--- src/rtl/core_seq.sv ---
// ---------------------------------------------------------------------------
// core_seq -- multi-cycle instruction sequencer for a small register machine.
//
// Walks each instruction through FETCH -> DECODE -> EXECUTE -> SAVE, with a
// MEMWAIT detour for LOAD/STORE. The decoder and ALU sit outside this block;
// it owns the register file (including sp and ip), the flags, and the
// memory handshake.
//
// Optional feature: define CORE_SEQ_STACK_CHECK_EN to enable stack bounds
// checking on sp. This adds the stack_lo/stack_hi/stack_exc registers,
// loaded by op_kind 10/11/12, and the stack_fault output.
//
// Parameters
//   WIDTH       data/register/address width (even, >= 16)
//   REGS_CODING register index width; top index = ip, top-1 = sp
//   FLAGS       flag count {CF,SF,OF,ZF} at bits 0..3
//   RESET_IP    ip value after reset and after HALT
//
// Ports
//   clk, reset          clock (rising edge), async active-high reset
//   instruction         instruction word at instr_addr (bit WIDTH-1 = long)
//   instr_addr          current ip
//   instr_half          0 = upper half current, 1 = lower half current
//   op_kind, op1, op2   decoded class and destination/source indices
//   imm                 half-word immediate for MOVL/MOVH
//   cond_ok             condition result; 0 turns the op into a NOP
//   operand1/operand2   combinational reads of reg[op1]/reg[op2]
//   alu_result/flags    external ALU outputs
//   flags               architectural flags
//   mem_*               memory request/response handshake
//   interrupt_start     wakes the core from IDLE
//   interrupt_finish    one-cycle pulse after HALT
//   stack_fault         one-cycle pulse on a rejected sp write (feature only)
//   busy                high in every state except IDLE
// ---------------------------------------------------------------------------
module core_seq #(
    parameter int               WIDTH       = 32,
    parameter int               REGS_CODING = 3,
    parameter int               FLAGS       = 4,
    parameter logic [WIDTH-1:0] RESET_IP    = '0
) (
    input  logic                   clk,
    input  logic                   reset,
    input  logic [WIDTH-1:0]       instruction,
    output logic [WIDTH-1:0]       instr_addr,
    output logic                   instr_half,
    input  logic [3:0]             op_kind,
    input  logic [REGS_CODING-1:0] op1,
    input  logic [REGS_CODING-1:0] op2,
    input  logic [WIDTH/2-1:0]     imm,
    input  logic                   cond_ok,
    output logic [WIDTH-1:0]       operand1,
    output logic [WIDTH-1:0]       operand2,
    input  logic [WIDTH-1:0]       alu_result,
    input  logic [FLAGS-1:0]       alu_flags,
    output logic [FLAGS-1:0]       flags,
    output logic                   mem_request,
    output logic                   mem_wren,
    output logic [WIDTH-1:0]       mem_address,
    output logic [WIDTH-1:0]       mem_writedata,
    input  logic [WIDTH-1:0]       mem_readdata,
    input  logic                   mem_response,
    input  logic                   interrupt_start,
    output logic                   interrupt_finish,
`ifdef CORE_SEQ_STACK_CHECK_EN
    output logic                   stack_fault,
`endif
    output logic                   busy
);

    localparam int                     NREGS  = 2 ** REGS_CODING;
    localparam int                     HW     = WIDTH / 2;
    localparam logic [REGS_CODING-1:0] IP_IDX = '1;
    localparam logic [REGS_CODING-1:0] SP_IDX = {{(REGS_CODING-1){1'b1}}, 1'b0};
    localparam logic [WIDTH-1:0]       ONE    = {{(WIDTH-1){1'b0}}, 1'b1};

    localparam logic [3:0] OP_ALU   = 4'd1;
    localparam logic [3:0] OP_MOV   = 4'd2;
    localparam logic [3:0] OP_MOVL  = 4'd3;
    localparam logic [3:0] OP_MOVH  = 4'd4;
    localparam logic [3:0] OP_MOVF  = 4'd5;
    localparam logic [3:0] OP_JMP   = 4'd6;
    localparam logic [3:0] OP_LOAD  = 4'd7;
    localparam logic [3:0] OP_STORE = 4'd8;
    localparam logic [3:0] OP_HALT  = 4'd9;
`ifdef CORE_SEQ_STACK_CHECK_EN
    localparam logic [3:0] OP_SLO   = 4'd10;
    localparam logic [3:0] OP_SHI   = 4'd11;
    localparam logic [3:0] OP_SEXC  = 4'd12;
`endif

    typedef enum logic [2:0] {
        S_IDLE,
        S_FETCH,
        S_DECODE,
        S_EXECUTE,
        S_SAVE,
        S_MEMWAIT
    } state_t;

    state_t state, state_next;

    logic [WIDTH-1:0]       regs [NREGS];
    logic [WIDTH-1:0]       result_q;
    logic                   mem_is_load;
    logic [REGS_CODING-1:0] mem_dst;

    // Control decoded from the current state and op
    logic                   latch_alu;
    logic                   wr_en;
    logic [REGS_CODING-1:0] wr_idx;
    logic [WIDTH-1:0]       wr_data;
    logic                   advance;
    logic                   mem_start;
    logic                   mem_done;
    logic                   halt;
    logic                   sp_fault;
    logic [WIDTH:0]         seq_next;

    // Only the long-instruction bit of the word matters here
    logic unused_instr;
    assign unused_instr = ^instruction[WIDTH-2:0];

`ifdef CORE_SEQ_STACK_CHECK_EN
    logic [WIDTH-1:0] stack_lo;
    logic [WIDTH-1:0] stack_hi;
    logic [WIDTH-1:0] stack_exc;
    logic             ld_slo;
    logic             ld_shi;
    logic             ld_sexc;
`endif

    // Sequential advance: {instr_half_next, ip_next}. A long instruction or
    // the lower half of a packed word moves to the next word.
    function automatic logic [WIDTH:0] seq_advance(input logic [WIDTH-1:0] ip,
                                                   input logic             half,
                                                   input logic             long_instr);
        if (long_instr || half)
            return {1'b0, ip + ONE};
        else
            return {1'b1, ip};
    endfunction

    assign instr_addr = regs[IP_IDX];
    assign operand1   = regs[op1];
    assign operand2   = regs[op2];
    assign busy       = (state != S_IDLE);
    assign seq_next   = seq_advance(regs[IP_IDX], instr_half, instruction[WIDTH-1]);

    always_ff @(posedge clk or posedge reset) begin
        if (reset)
            state <= S_IDLE;
        else
            state <= state_next;
    end

    always_comb begin
        state_next = state;
        case (state)
            S_IDLE:    if (interrupt_start) state_next = S_FETCH;
            S_FETCH:   state_next = S_DECODE;
            S_DECODE:  state_next = S_EXECUTE;
            S_EXECUTE: state_next = S_SAVE;
            S_SAVE: begin
                if (halt)
                    state_next = S_IDLE;
                else if (mem_start)
                    state_next = S_MEMWAIT;
                else
                    state_next = S_FETCH;
            end
            S_MEMWAIT: if (mem_response) state_next = S_FETCH;
            default:   state_next = S_IDLE;
        endcase
    end

    always_comb begin
        latch_alu = (state == S_EXECUTE) && cond_ok && (op_kind == OP_ALU);
        wr_en     = 1'b0;
        wr_idx    = op1;
        wr_data   = '0;
        advance   = 1'b0;
        mem_start = 1'b0;
        mem_done  = 1'b0;
        halt      = 1'b0;
`ifdef CORE_SEQ_STACK_CHECK_EN
        ld_slo    = 1'b0;
        ld_shi    = 1'b0;
        ld_sexc   = 1'b0;
`endif
        if (state == S_SAVE) begin
            advance = 1'b1;
            if (cond_ok) begin
                case (op_kind)
                    OP_ALU: begin
                        wr_en   = 1'b1;
                        wr_data = result_q;
                    end
                    OP_MOV: begin
                        wr_en   = 1'b1;
                        wr_data = operand2;
                    end
                    OP_MOVL: begin
                        wr_en   = 1'b1;
                        wr_data = {operand1[WIDTH-1:HW], imm};
                    end
                    OP_MOVH: begin
                        wr_en   = 1'b1;
                        wr_data = {imm, operand1[HW-1:0]};
                    end
                    OP_MOVF: begin
                        wr_en   = 1'b1;
                        wr_data = WIDTH'(flags);
                    end
                    OP_JMP: begin
                        wr_en   = 1'b1;
                        wr_idx  = IP_IDX;
                        wr_data = operand1;
                    end
                    OP_LOAD, OP_STORE: begin
                        mem_start = 1'b1;
                        advance   = 1'b0;
                    end
                    OP_HALT: begin
                        halt    = 1'b1;
                        advance = 1'b0;
                    end
`ifdef CORE_SEQ_STACK_CHECK_EN
                    OP_SLO:  ld_slo  = 1'b1;
                    OP_SHI:  ld_shi  = 1'b1;
                    OP_SEXC: ld_sexc = 1'b1;
`endif
                    default: ;
                endcase
            end
        end else if (state == S_MEMWAIT && mem_response) begin
            // Completion: the request was issued at least one cycle ago
            mem_done = 1'b1;
            advance  = 1'b1;
            if (mem_is_load) begin
                wr_en   = 1'b1;
                wr_idx  = mem_dst;
                wr_data = mem_readdata;
            end
        end
    end

`ifdef CORE_SEQ_STACK_CHECK_EN
    assign sp_fault = wr_en && (wr_idx == SP_IDX) &&
                      ((wr_data < stack_lo) || (wr_data > stack_hi));
`else
    assign sp_fault = 1'b0;
`endif

    always_ff @(posedge clk or posedge reset) begin
        if (reset) begin
            for (int i = 0; i < NREGS; i++)
                regs[i] <= '0;
            regs[IP_IDX]     <= RESET_IP;
            instr_half       <= 1'b0;
            flags            <= '0;
            result_q         <= '0;
            mem_request      <= 1'b0;
            mem_wren         <= 1'b0;
            mem_address      <= '0;
            mem_writedata    <= '0;
            mem_is_load      <= 1'b0;
            mem_dst          <= '0;
            interrupt_finish <= 1'b0;
`ifdef CORE_SEQ_STACK_CHECK_EN
            stack_lo         <= '0;
            stack_hi         <= '1;
            stack_exc        <= '0;
            stack_fault      <= 1'b0;
`endif
        end else begin
            interrupt_finish <= 1'b0;
`ifdef CORE_SEQ_STACK_CHECK_EN
            stack_fault      <= 1'b0;
            if (ld_slo)  stack_lo  <= operand1;
            if (ld_shi)  stack_hi  <= operand1;
            if (ld_sexc) stack_exc <= operand1;
`endif
            if (latch_alu) begin
                result_q <= alu_result;
                flags    <= alu_flags;
            end

            // Memory side: everything stays frozen while the request is open
            if (mem_start) begin
                mem_request <= 1'b1;
                mem_wren    <= (op_kind == OP_STORE);
                mem_address <= operand2;
                if (op_kind == OP_STORE)
                    mem_writedata <= operand1;
                mem_is_load <= (op_kind == OP_LOAD);
                mem_dst     <= op1;
            end else if (mem_done) begin
                mem_request <= 1'b0;
            end

            // Register file / ip update; an ip write (or stack redirect)
            // replaces the sequential advance
            if (halt) begin
                for (int i = 0; i < NREGS; i++)
                    regs[i] <= '0;
                regs[IP_IDX]     <= RESET_IP;
                instr_half       <= 1'b0;
                interrupt_finish <= 1'b1;
            end else if (sp_fault) begin
`ifdef CORE_SEQ_STACK_CHECK_EN
                regs[IP_IDX] <= stack_exc;
                stack_fault  <= 1'b1;
`endif
                instr_half   <= 1'b0;
            end else if (wr_en && wr_idx == IP_IDX) begin
                regs[IP_IDX] <= wr_data;
                instr_half   <= 1'b0;
            end else begin
                if (wr_en)
                    regs[wr_idx] <= wr_data;
                if (advance) begin
                    regs[IP_IDX] <= seq_next[WIDTH-1:0];
                    instr_half   <= seq_next[WIDTH];
                end
            end
        end
    end

endmodule
--- config.mk ---
export PLATFORM = ihp-sg13g2
export DESIGN_NAME = core_seq
export DESIGN_NICKNAME = d
export VERILOG_FILES = /design/src/rtl/core_seq.sv
export SDC_FILE = /design/constraint.sdc
export NUM_CORES = 1
export LEC_CHECK = 0
export BUFFER_PORTS_ARGS = -buffer_cell sg13g2_buf_2
export CAP_MARGIN = 20
export CORE_MARGIN = 30
export CORE_UTILIZATION = 45
export CTS_CLUSTER_SIZE = 6
export DETAILED_ROUTE_END_ITERATION = 12
export PLACE_DENSITY = 0.65
export SYNTH_ARGS = -nofsm -noshare
export SYNTH_HDL_FRONTEND = slang
export SYNTH_SLANG_ARGS = --single-unit
export TNS_END_PERCENT = 1
--- constraint.sdc ---
create_clock -name clk -period 9.25 [get_ports clk]
set_clock_uncertainty 0.15 [all_clocks]
set_input_delay 1.85 -clock clk [delete_from_list [all_inputs] [get_ports clk]]
set_output_delay 1.85 -clock clk [all_outputs]
set_load 0.1 [all_outputs]
* Yosys cells after proc, flatten, opt, wreduce, memory -nomap -nowiden
Cells that the tools add are included.
** Word-level totals
- Output and inout port bits :: 169
- Register bits after elaboration :: 367
- Input bits :: 131
- Logic and storage cells :: 117
** Operators by class
- Add/sub/neg operators :: 1
- Multiplexer cells :: 52
- Order comparisons :: 4
- Equality and inequality tests :: 19
- Bitwise logic cells :: 3
- Reductions and logical operators :: 19
** Operator list (number)
- 256-bit two-way mux :: 2
- 32-bit two-way mux :: 11
- 256-bit bitwise mux :: 1
- 224-bit two-way mux :: 1
- 32-bit binary-select mux with 3-bit select :: 2
- 32-bit case mux with 6 select lines :: 1
- 32-bit demux with 3-bit select :: 1
- 33-bit two-way mux :: 1
- 32-bit by 1-bit adder with 32-bit output (second input constant) :: 1
- 3-bit two-way mux :: 9
- 1-bit two-way mux :: 22
- 3-bit case mux with 6 select lines :: 1
- 4-bit by 3-bit equality test with 1-bit output (second input constant) :: 4
- 4-bit greater-or-equal comparator (second input constant) :: 3
- 3-bit inverter with 4-bit output :: 3
- 3-bit equality test (second input constant) :: 3
- 4-bit by 2-bit equality test with 1-bit output (second input constant) :: 2
- 4-bit equality test (second input constant) :: 2
- 2-bit AND reduction :: 4
- 3-bit by 2-bit equality test with 1-bit output (second input constant) :: 2
- 2-bit != test (second input constant) :: 3
- 3-bit nonzero test :: 2
- 6-bit OR reduction :: 1
- 1-bit logical AND :: 5
- 10 further kinds :: 11

* Logic depth before layout (Yosys ltp)
Gate-level depths: netlist of run 1.
- Depth after elaboration :: 14
- Mapped depth :: 13
- Mapped depth without buffers :: 7

* Least setup slack after synthesis of run 1
Ideal clock, no wire load.
- Kind :: input -> output
- Start :: in op2[0]
- End :: out operand2[10]
- Setup slack :: 4.351 ns
- Arrival :: 2.899 ns
- Data required time :: 7.250 ns
- Buffers on the path :: 3
- Cell stages on the path :: 5
- Path through :: buf_1 buf_4 buf_2 mux4_1 mux2_1
** Between the ends
- Cells in the longest elaborated chain, start to end :: 4
** Ends and longest elaborated chain
- start: declaration :: RTL line 49 : input logic [REGS_CODING-1:0] op2,
- 3-bit inverter with 4-bit output (not written as such) :: RTL line 146 : assign operand2 = regs[op2];
- 32-bit binary-select mux with 3-bit select :: RTL line 146
- 32-bit two-way mux (not written as such) (2 in series) :: RTL line 146
- end: declaration :: RTL line 53 : output logic [WIDTH-1:0] operand2,
No other way between the ends. The select of a mux whose other input is x is not followed.

* Worst setup path after layout of run 1
- Start :: in op2[0]
- End :: out operand2[6]
The elaborated chain is that of the path after synthesis.

==> results.cfg, run 1 <==
[detailed_routing]
wire_per_inst_um = 42.82
detail-route-antenna-nets = 0
drtPass1Iterations = 5
totalWireLength_um = 97450
initialDrtViolationCount = 900
vias = 16140
via_per_inst = 7.089
drcViolationCount = 0

[min_path]
hold_depth = 2
hp-class = flip-flop to flip-flop

[final_layout]
antennaDiodeCount = 0
syn_to_final_growth_pct = 12.07
finish.net_count = 2405
final_util_pct = 51.16
final_common_cell = mux2_1
drive_gt1_share_pct = 15.69
layout_common_cells = mux2_1 (389), dfrbpq_1 (367), buf_2 (269), buf_1 (246), and2_1 (208)

[die]
num_tap_cells = 0
core_area_mm2 = 0.08789
rows = 78
die_area_mm2 = 0.1286
start_util_pct = 45.65
chipHeight_um = 358.6
io_pins = 300
die_w_um = 358.6

[clocking]
clkTransAtPathRegs_ps = 20
cts-resized-gates = 0
clk_latency_ps = 330
cts_tree = done
cts_buffer_depth = 3
htree_num_levels = 4
hold_buffers = 0
cts_buffers = 79
cts_root_buf = buf_16
cts.sinks = 367
cts_setup_buffers = 0

[sta]
hold_viol = 0
finalSetupViolations = 0
fin_crit_sh_pct = 64.82
drv_fanout = 1
worst_pin_slew_ps = 1020
fin_tns_setup_ps = 0
max_freq_mhz = 166.8
period_needed_ps = 5995
rsz0062_at_grt = false
hold_slack_ps = 132.0
slew_violations = 0
slew_headroom_pct = 59.31

[logic_synthesis]
synth.distinct_cells = 35
synth_xor_area_share_pct = 0.07236
syn_avg_cell_area_um2 = 20.47
synth-main-ff-cell = dfrbpq_1
synth_comb_area_leader = multiplexers
synth_mux_area_share_pct = 29.75
syn-num-nets = 2091
netlist_area_mm2 = 0.04012
syn_inst = 1960
yosys_warnings = 1
synth_compound_area_share_pct = 4.582
ys_ff_latch = 367
yosys.area_share.simple_pct = 12.52
yosysSeqAreaShare_pct = 44.81

[status]
violations = fanout limit
status = complete, but fails checks

[setup_path]
cp_data_arrival_time_ps = 4000
crit_path_start_kind = primary input
crit_fanout = 8
worstPathRequired_ps = 7250
worstSetupPathType = primary input to output pin
r2r_cells = 9
r2r_setup_slack_ps = 6140
setup.worst_path.end_class = output pin

[global_routing]
grt_usage_pct = 9.738
grt_pass1_wl_um = 141200
grt_pass1_vias = 17250
grt_antenna_before_repair = 0
grt_max_degree = 17
gr-total-overflow = 0

[pwr]
power_density_mw_per_mm2 = 101.1
vdd_drop_max_mv = 3.425
power.leakage_nw = 3007

[placed_design]
port_buffers = 268
dp_hpwl_um = 76740
routabilityCongestion = 0.5683

[flow_run]
maxCapViolCount = 0
[flip-flops by register name, indices dropped and copies added (netlist names), 3 cells and up]
name / cells
regs: 224
instr_addr: 32
mem_address: 32
mem_writedata: 32
result_q: 32
flags: 4
mem_dst: 3
state: 3
[path summary, 6_finish.rpt]
path	startpoint	to
worst min-delay path	mem_address[29]$_DFFE_PP0P_	mem_address[29]$_DFFE_PP0P_
worst max-delay path	op2[0]	operand2[6]
worst max register to register	state[1]$_DFFE_PP0P_	regs[245]$_DFFE_PP0P_
worst min register to register	mem_address[29]$_DFFE_PP0P_	mem_address[29]$_DFFE_PP0P_
min in group asynchronous	reset	regs[58]$_DFFE_PP0P_
max in group asynchronous	reset	result_q[19]$_DFFE_PP0P_
[final cells by class]
cell class | instances | area (um2)
clock buffers | 81 | 3674
clock inverters | 2 | 16.33
inverters | 44 | 239.5
flip-flops and latches | 367 | 17980
repair buffers | 515 | 4226
multi-input cells | 1267 | 18830
fillers | 4712 | 42920
[power by group]
part / switching, W / internal (W)
Clock: 0.000559 / 0.00127
Combinational: 0.000245 / 0.000172
Sequential: 0.0000391 / 0.00226
[kinds of logic after synthesis]
| kind of cell | Yosys count |
|---|---|
| flip-flops | 367 |
| buffers and inverters | 326 |
| AND/OR/NAND/NOR | 564 |
| AO/OA/AOI/OAI | 184 |
| XOR/XNOR | 2 |
| multiplexers | 517 |
[critical path, cell delays in order]
cell and delay, ps:
buf_2 120, buf_1 320, buf_2 280, buf_1 260, buf_1 400, mux4_1 340
mux2_1 190, buf_2 220
[cell usage after synthesis (3+ instances only)]
| cell | count | share of area, % |
|---|---|---|
| nor3_1 | 14 | 0.32 |
| and2_1 | 208 | 4.7 |
| nor4_1 | 20 | 0.54 |
| and4_1 | 3 | 0.11 |
| nand3_1 | 46 | 1.0 |
| nor2b_1 | 15 | 0.34 |
| buf_4 | 28 | 1.0 |
| a21oi_1 | 22 | 0.50 |
| inv_1 | 44 | 0.60 |
| buf_2 | 86 | 1.9 |
| nand2b_1 | 20 | 0.45 |
| a21o_1 | 7 | 0.22 |
| nand3b_1 | 12 | 0.38 |
| or4_1 | 3 | 0.11 |
| or2_1 | 5 | 0.11 |
| o21ai_1 | 105 | 2.4 |
| a221oi_1 | 14 | 0.51 |
| buf_16 | 6 | 0.68 |
| buf_1 | 135 | 2.4 |
| nor2_1 | 13 | 0.24 |
| mux4_1 | 128 | 12 |
| a22oi_1 | 35 | 0.95 |
| mux2_1 | 389 | 18 |
| dfrbpq_1 | 367 | 45 |
| nand4_1 | 27 | 0.73 |
| nand2_1 | 164 | 3.0 |
| and3_1 | 7 | 0.22 |
| buf_8 | 27 | 1.6 |
[layer usage]
layer	wire length, um	global-route usage (%)	up-vias	share of wire, %
Metal2	45700	21.38	7846	47
Metal5	47	0	-	0.048
Metal1	-	-	7969	-
Metal4	1870	0.03947	6	1.9
Metal3	49840	17.80	314	51
[through the flow]
stage               instance area [um2]  total power [W]  cells  setup slack [ps]
floorplan                         40120         0.002689   1960             864.6
finish                            44960         0.004546   2276              3255
global route                      44960         0.004646   2276              3135
detailed placement                41270         0.002725   2193              3258
CTS                               44960         0.004549   2276              3259
global placement                  41270         0.002717   2193              3324
No activity file was read; power rests on OpenSTA's default activity.
==> inputs of run 2 (changes only) <==
--- a/config.mk
+++ b/config.mk
@@ -11,7 +11,7 @@
 export CORE_UTILIZATION = 45
 export CTS_CLUSTER_SIZE = 6
 export DETAILED_ROUTE_END_ITERATION = 12
-export PLACE_DENSITY = 0.65
+export PLACE_DENSITY = 0.68
 export SYNTH_ARGS = -nofsm -noshare
 export SYNTH_HDL_FRONTEND = slang
 export SYNTH_SLANG_ARGS = --single-unit
==> constraint.sdc (replaced) <==
create_clock -name clk -period 5 [get_ports clk]
set_clock_uncertainty 0.15 [all_clocks]
set_input_delay 1 -clock clk [delete_from_list [all_inputs] [get_ports clk]]
set_output_delay 1 -clock clk [all_outputs]
set_load 0.1 [all_outputs]
==> run 2 against run 1 <==
Effect of this change:
- the run still ends with fanout limit unresolved
- clock power is 86% higher
- total power is 85% higher
- critical path depth stayed put
- combinational power is 85% higher
- first-iteration DRC count is 5.1% lower
- cell count is 1.0% higher
==> results.cfg, run 2 (synthesis gave the netlist of run 1 again) <==
[detailed_routing]
drcViolationCount = 0
routed-wl-metal4_um = 2990
detail-route-antenna-nets = 0
drtPass1Iterations = 5
wl_metal3_um = 50610
via_per_inst = 7.145
initialDrtViolationCount = 854
vias = 16430
wl_metal2_um = 46690
wire_per_inst_um = 43.65
totalWireLength_um = 100400

[die]
io_pins = 300
num_tap_cells = 0
rows = 78
core_area_mm2 = 0.08789
die_area_mm2 = 0.1286
die_w_um = 358.6
chipHeight_um = 358.6
start_util_pct = 45.65

[final_layout]
largest_reg_flops = 224
finish.net_count = 2428
top_register = regs
layout_common_cells = mux2_1 (389), dfrbpq_1 (367), buf_2 (275), buf_1 (263), and2_1 (208)
fill_cells = 4681
final_util_pct = 51.36
syn_to_final_growth_pct = 12.51
antennaDiodeCount = 0
drive_gt1_share_pct = 15.83
final_common_cell = mux2_1
multi_input_area_mm2 = 0.01883
regArea_mm2 = 0.01798

[clocking]
cts.sinks = 367
clkTransAtPathRegs_ps = 20
clk_latency_ps = 330
cts_tree = done
hold_buffers = 0
cts_buffer_depth = 3
cts_buffers = 79
cts_setup_buffers = 0
cts-resized-gates = 0
htree_num_levels = 4
cts_root_buf = buf_16

[global_routing]
grt_max_degree = 17
gr-total-overflow = 0
grt_antenna_before_repair = 0
grt_pass1_wl_um = 142900
grt_usage_pct = 9.955
grt_pass1_vias = 17130

[sta]
slew_headroom_pct = 56.17
max_freq_mhz = 262.1
drv_fanout = 1
fin_crit_sh_pct = 76.31
period_needed_ps = 3816
slew_violations = 0
hold_viol = 0
worst_pin_slew_ps = 1099
rsz0062_at_grt = false
hold_slack_ps = 134.9
fin_tns_setup_ps = 0
finalSetupViolations = 0

[pwr]
vdd_drop_max_mv = 3.239
power_density_mw_per_mm2 = 186.6
power.leakage_nw = 2998

[status]
violations = fanout limit
status = complete, but fails checks

[setup_path]
crit_path_start_kind = primary input
cp_data_arrival_time_ps = 2670
worstPathRequired_ps = 3850
crit_path_start = op2[0]
crit-reg2reg-launch = state[1]$_DFFE_PP0P_
crit_fanout = 8
crit_chain = buf_2, buf_1, buf_1, mux4_1, nor2b_1, a21oi_1, inv_1, buf_2
worstSetupPathType = primary input to output pin
setup.worst_path.end_class = output pin
slowest_stage = buf_1
cpPeakStageDelay_ps = 420

[placed_design]
routabilityCongestion = 0.5778
port_buffers = 268
dp_hpwl_um = 78270

[min_path]
min_from = mem_address[24]$_DFFE_PP0P_
hp-class = flip-flop to flip-flop

[flow_run]
maxCapViolCount = 0
[run 2: changes by cell type in the layout (fill, tap and decap cells not counted)]
| cell | before | now |
|---|---|---|
| inv_1 | 45 | 44 |
| buf_1 | 246 | 263 |
| buf_2 | 269 | 275 |
| inv_2 | 0 | 1 |
[run 2: path summary, 6_finish.rpt]
kind	to	slack, ps	cells after the start
setup / recovery	operand2[18]	1180	8
hold / removal	mem_address[24]$_DFFE_PP0P_	130	2
setup reg to reg	instr_addr[28]$_DFFE_PP0P_	2120	11
hold reg to reg	mem_address[24]$_DFFE_PP0P_	130	2
max in group asynchronous	regs[105]$_DFFE_PP0P_	2620	7
min in group asynchronous	instr_addr[23]$_DFFE_PP0P_	820	2
[run 2: cell type report]
type / count / area share [%]
Multi-Input combinational cell: 1267 / 41.71
Timing Repair Buffer: 538 / 9.755
Clock inverter: 2 / 0.03617
Sequential cell: 367 / 39.83
Clock buffer: 81 / 8.139
Inverter: 44 / 0.5346
[run 2: worst max-delay path, delay by kind of cell]
| kind | cells | cell delay, ps |
|---|---|---|
| buf+inv | 5 | 1100 |
| mux | 1 | 320 |
| simple gates | 1 | 80 |
| compound gates | 1 | 170 |
[run 2: where the power goes]
group          switching, W  internal, W  total [W]
Combinational      0.000456     0.000319   0.000775
Sequential        0.0000720      0.00418    0.00425
Clock               0.00105      0.00235    0.00340
[run 2: per-stage QoR]
| stage | power (W) | instance area, um2 | instances | setup slack, ps |
|---|---|---|---|---|
| global placement | 0.005028 | 41450 | 2216 | 1263 |
| floorplan | 0.004933 | 40120 | 1960 | 527.3 |
| finish | 0.008426 | 45140 | 2299 | 1184 |
| detailed placement | 0.005041 | 41450 | 2216 | 1194 |
| CTS | 0.008428 | 45140 | 2299 | 1175 |
| global route | 0.008599 | 45140 | 2299 | 1099 |
[run 2: metal layers]
| metal | track usage, % | vias to the layer above | part of all wire, % |
|---|---|---|---|
| Metal1 | - | 8015 | - |
| Metal2 | 21.78 | 7995 | 47 |
| Metal3 | 17.89 | 410 | 50 |
| Metal4 | 0.5032 | 7 | 3.0 |
| Metal5 | 0 | - | 0.054 |
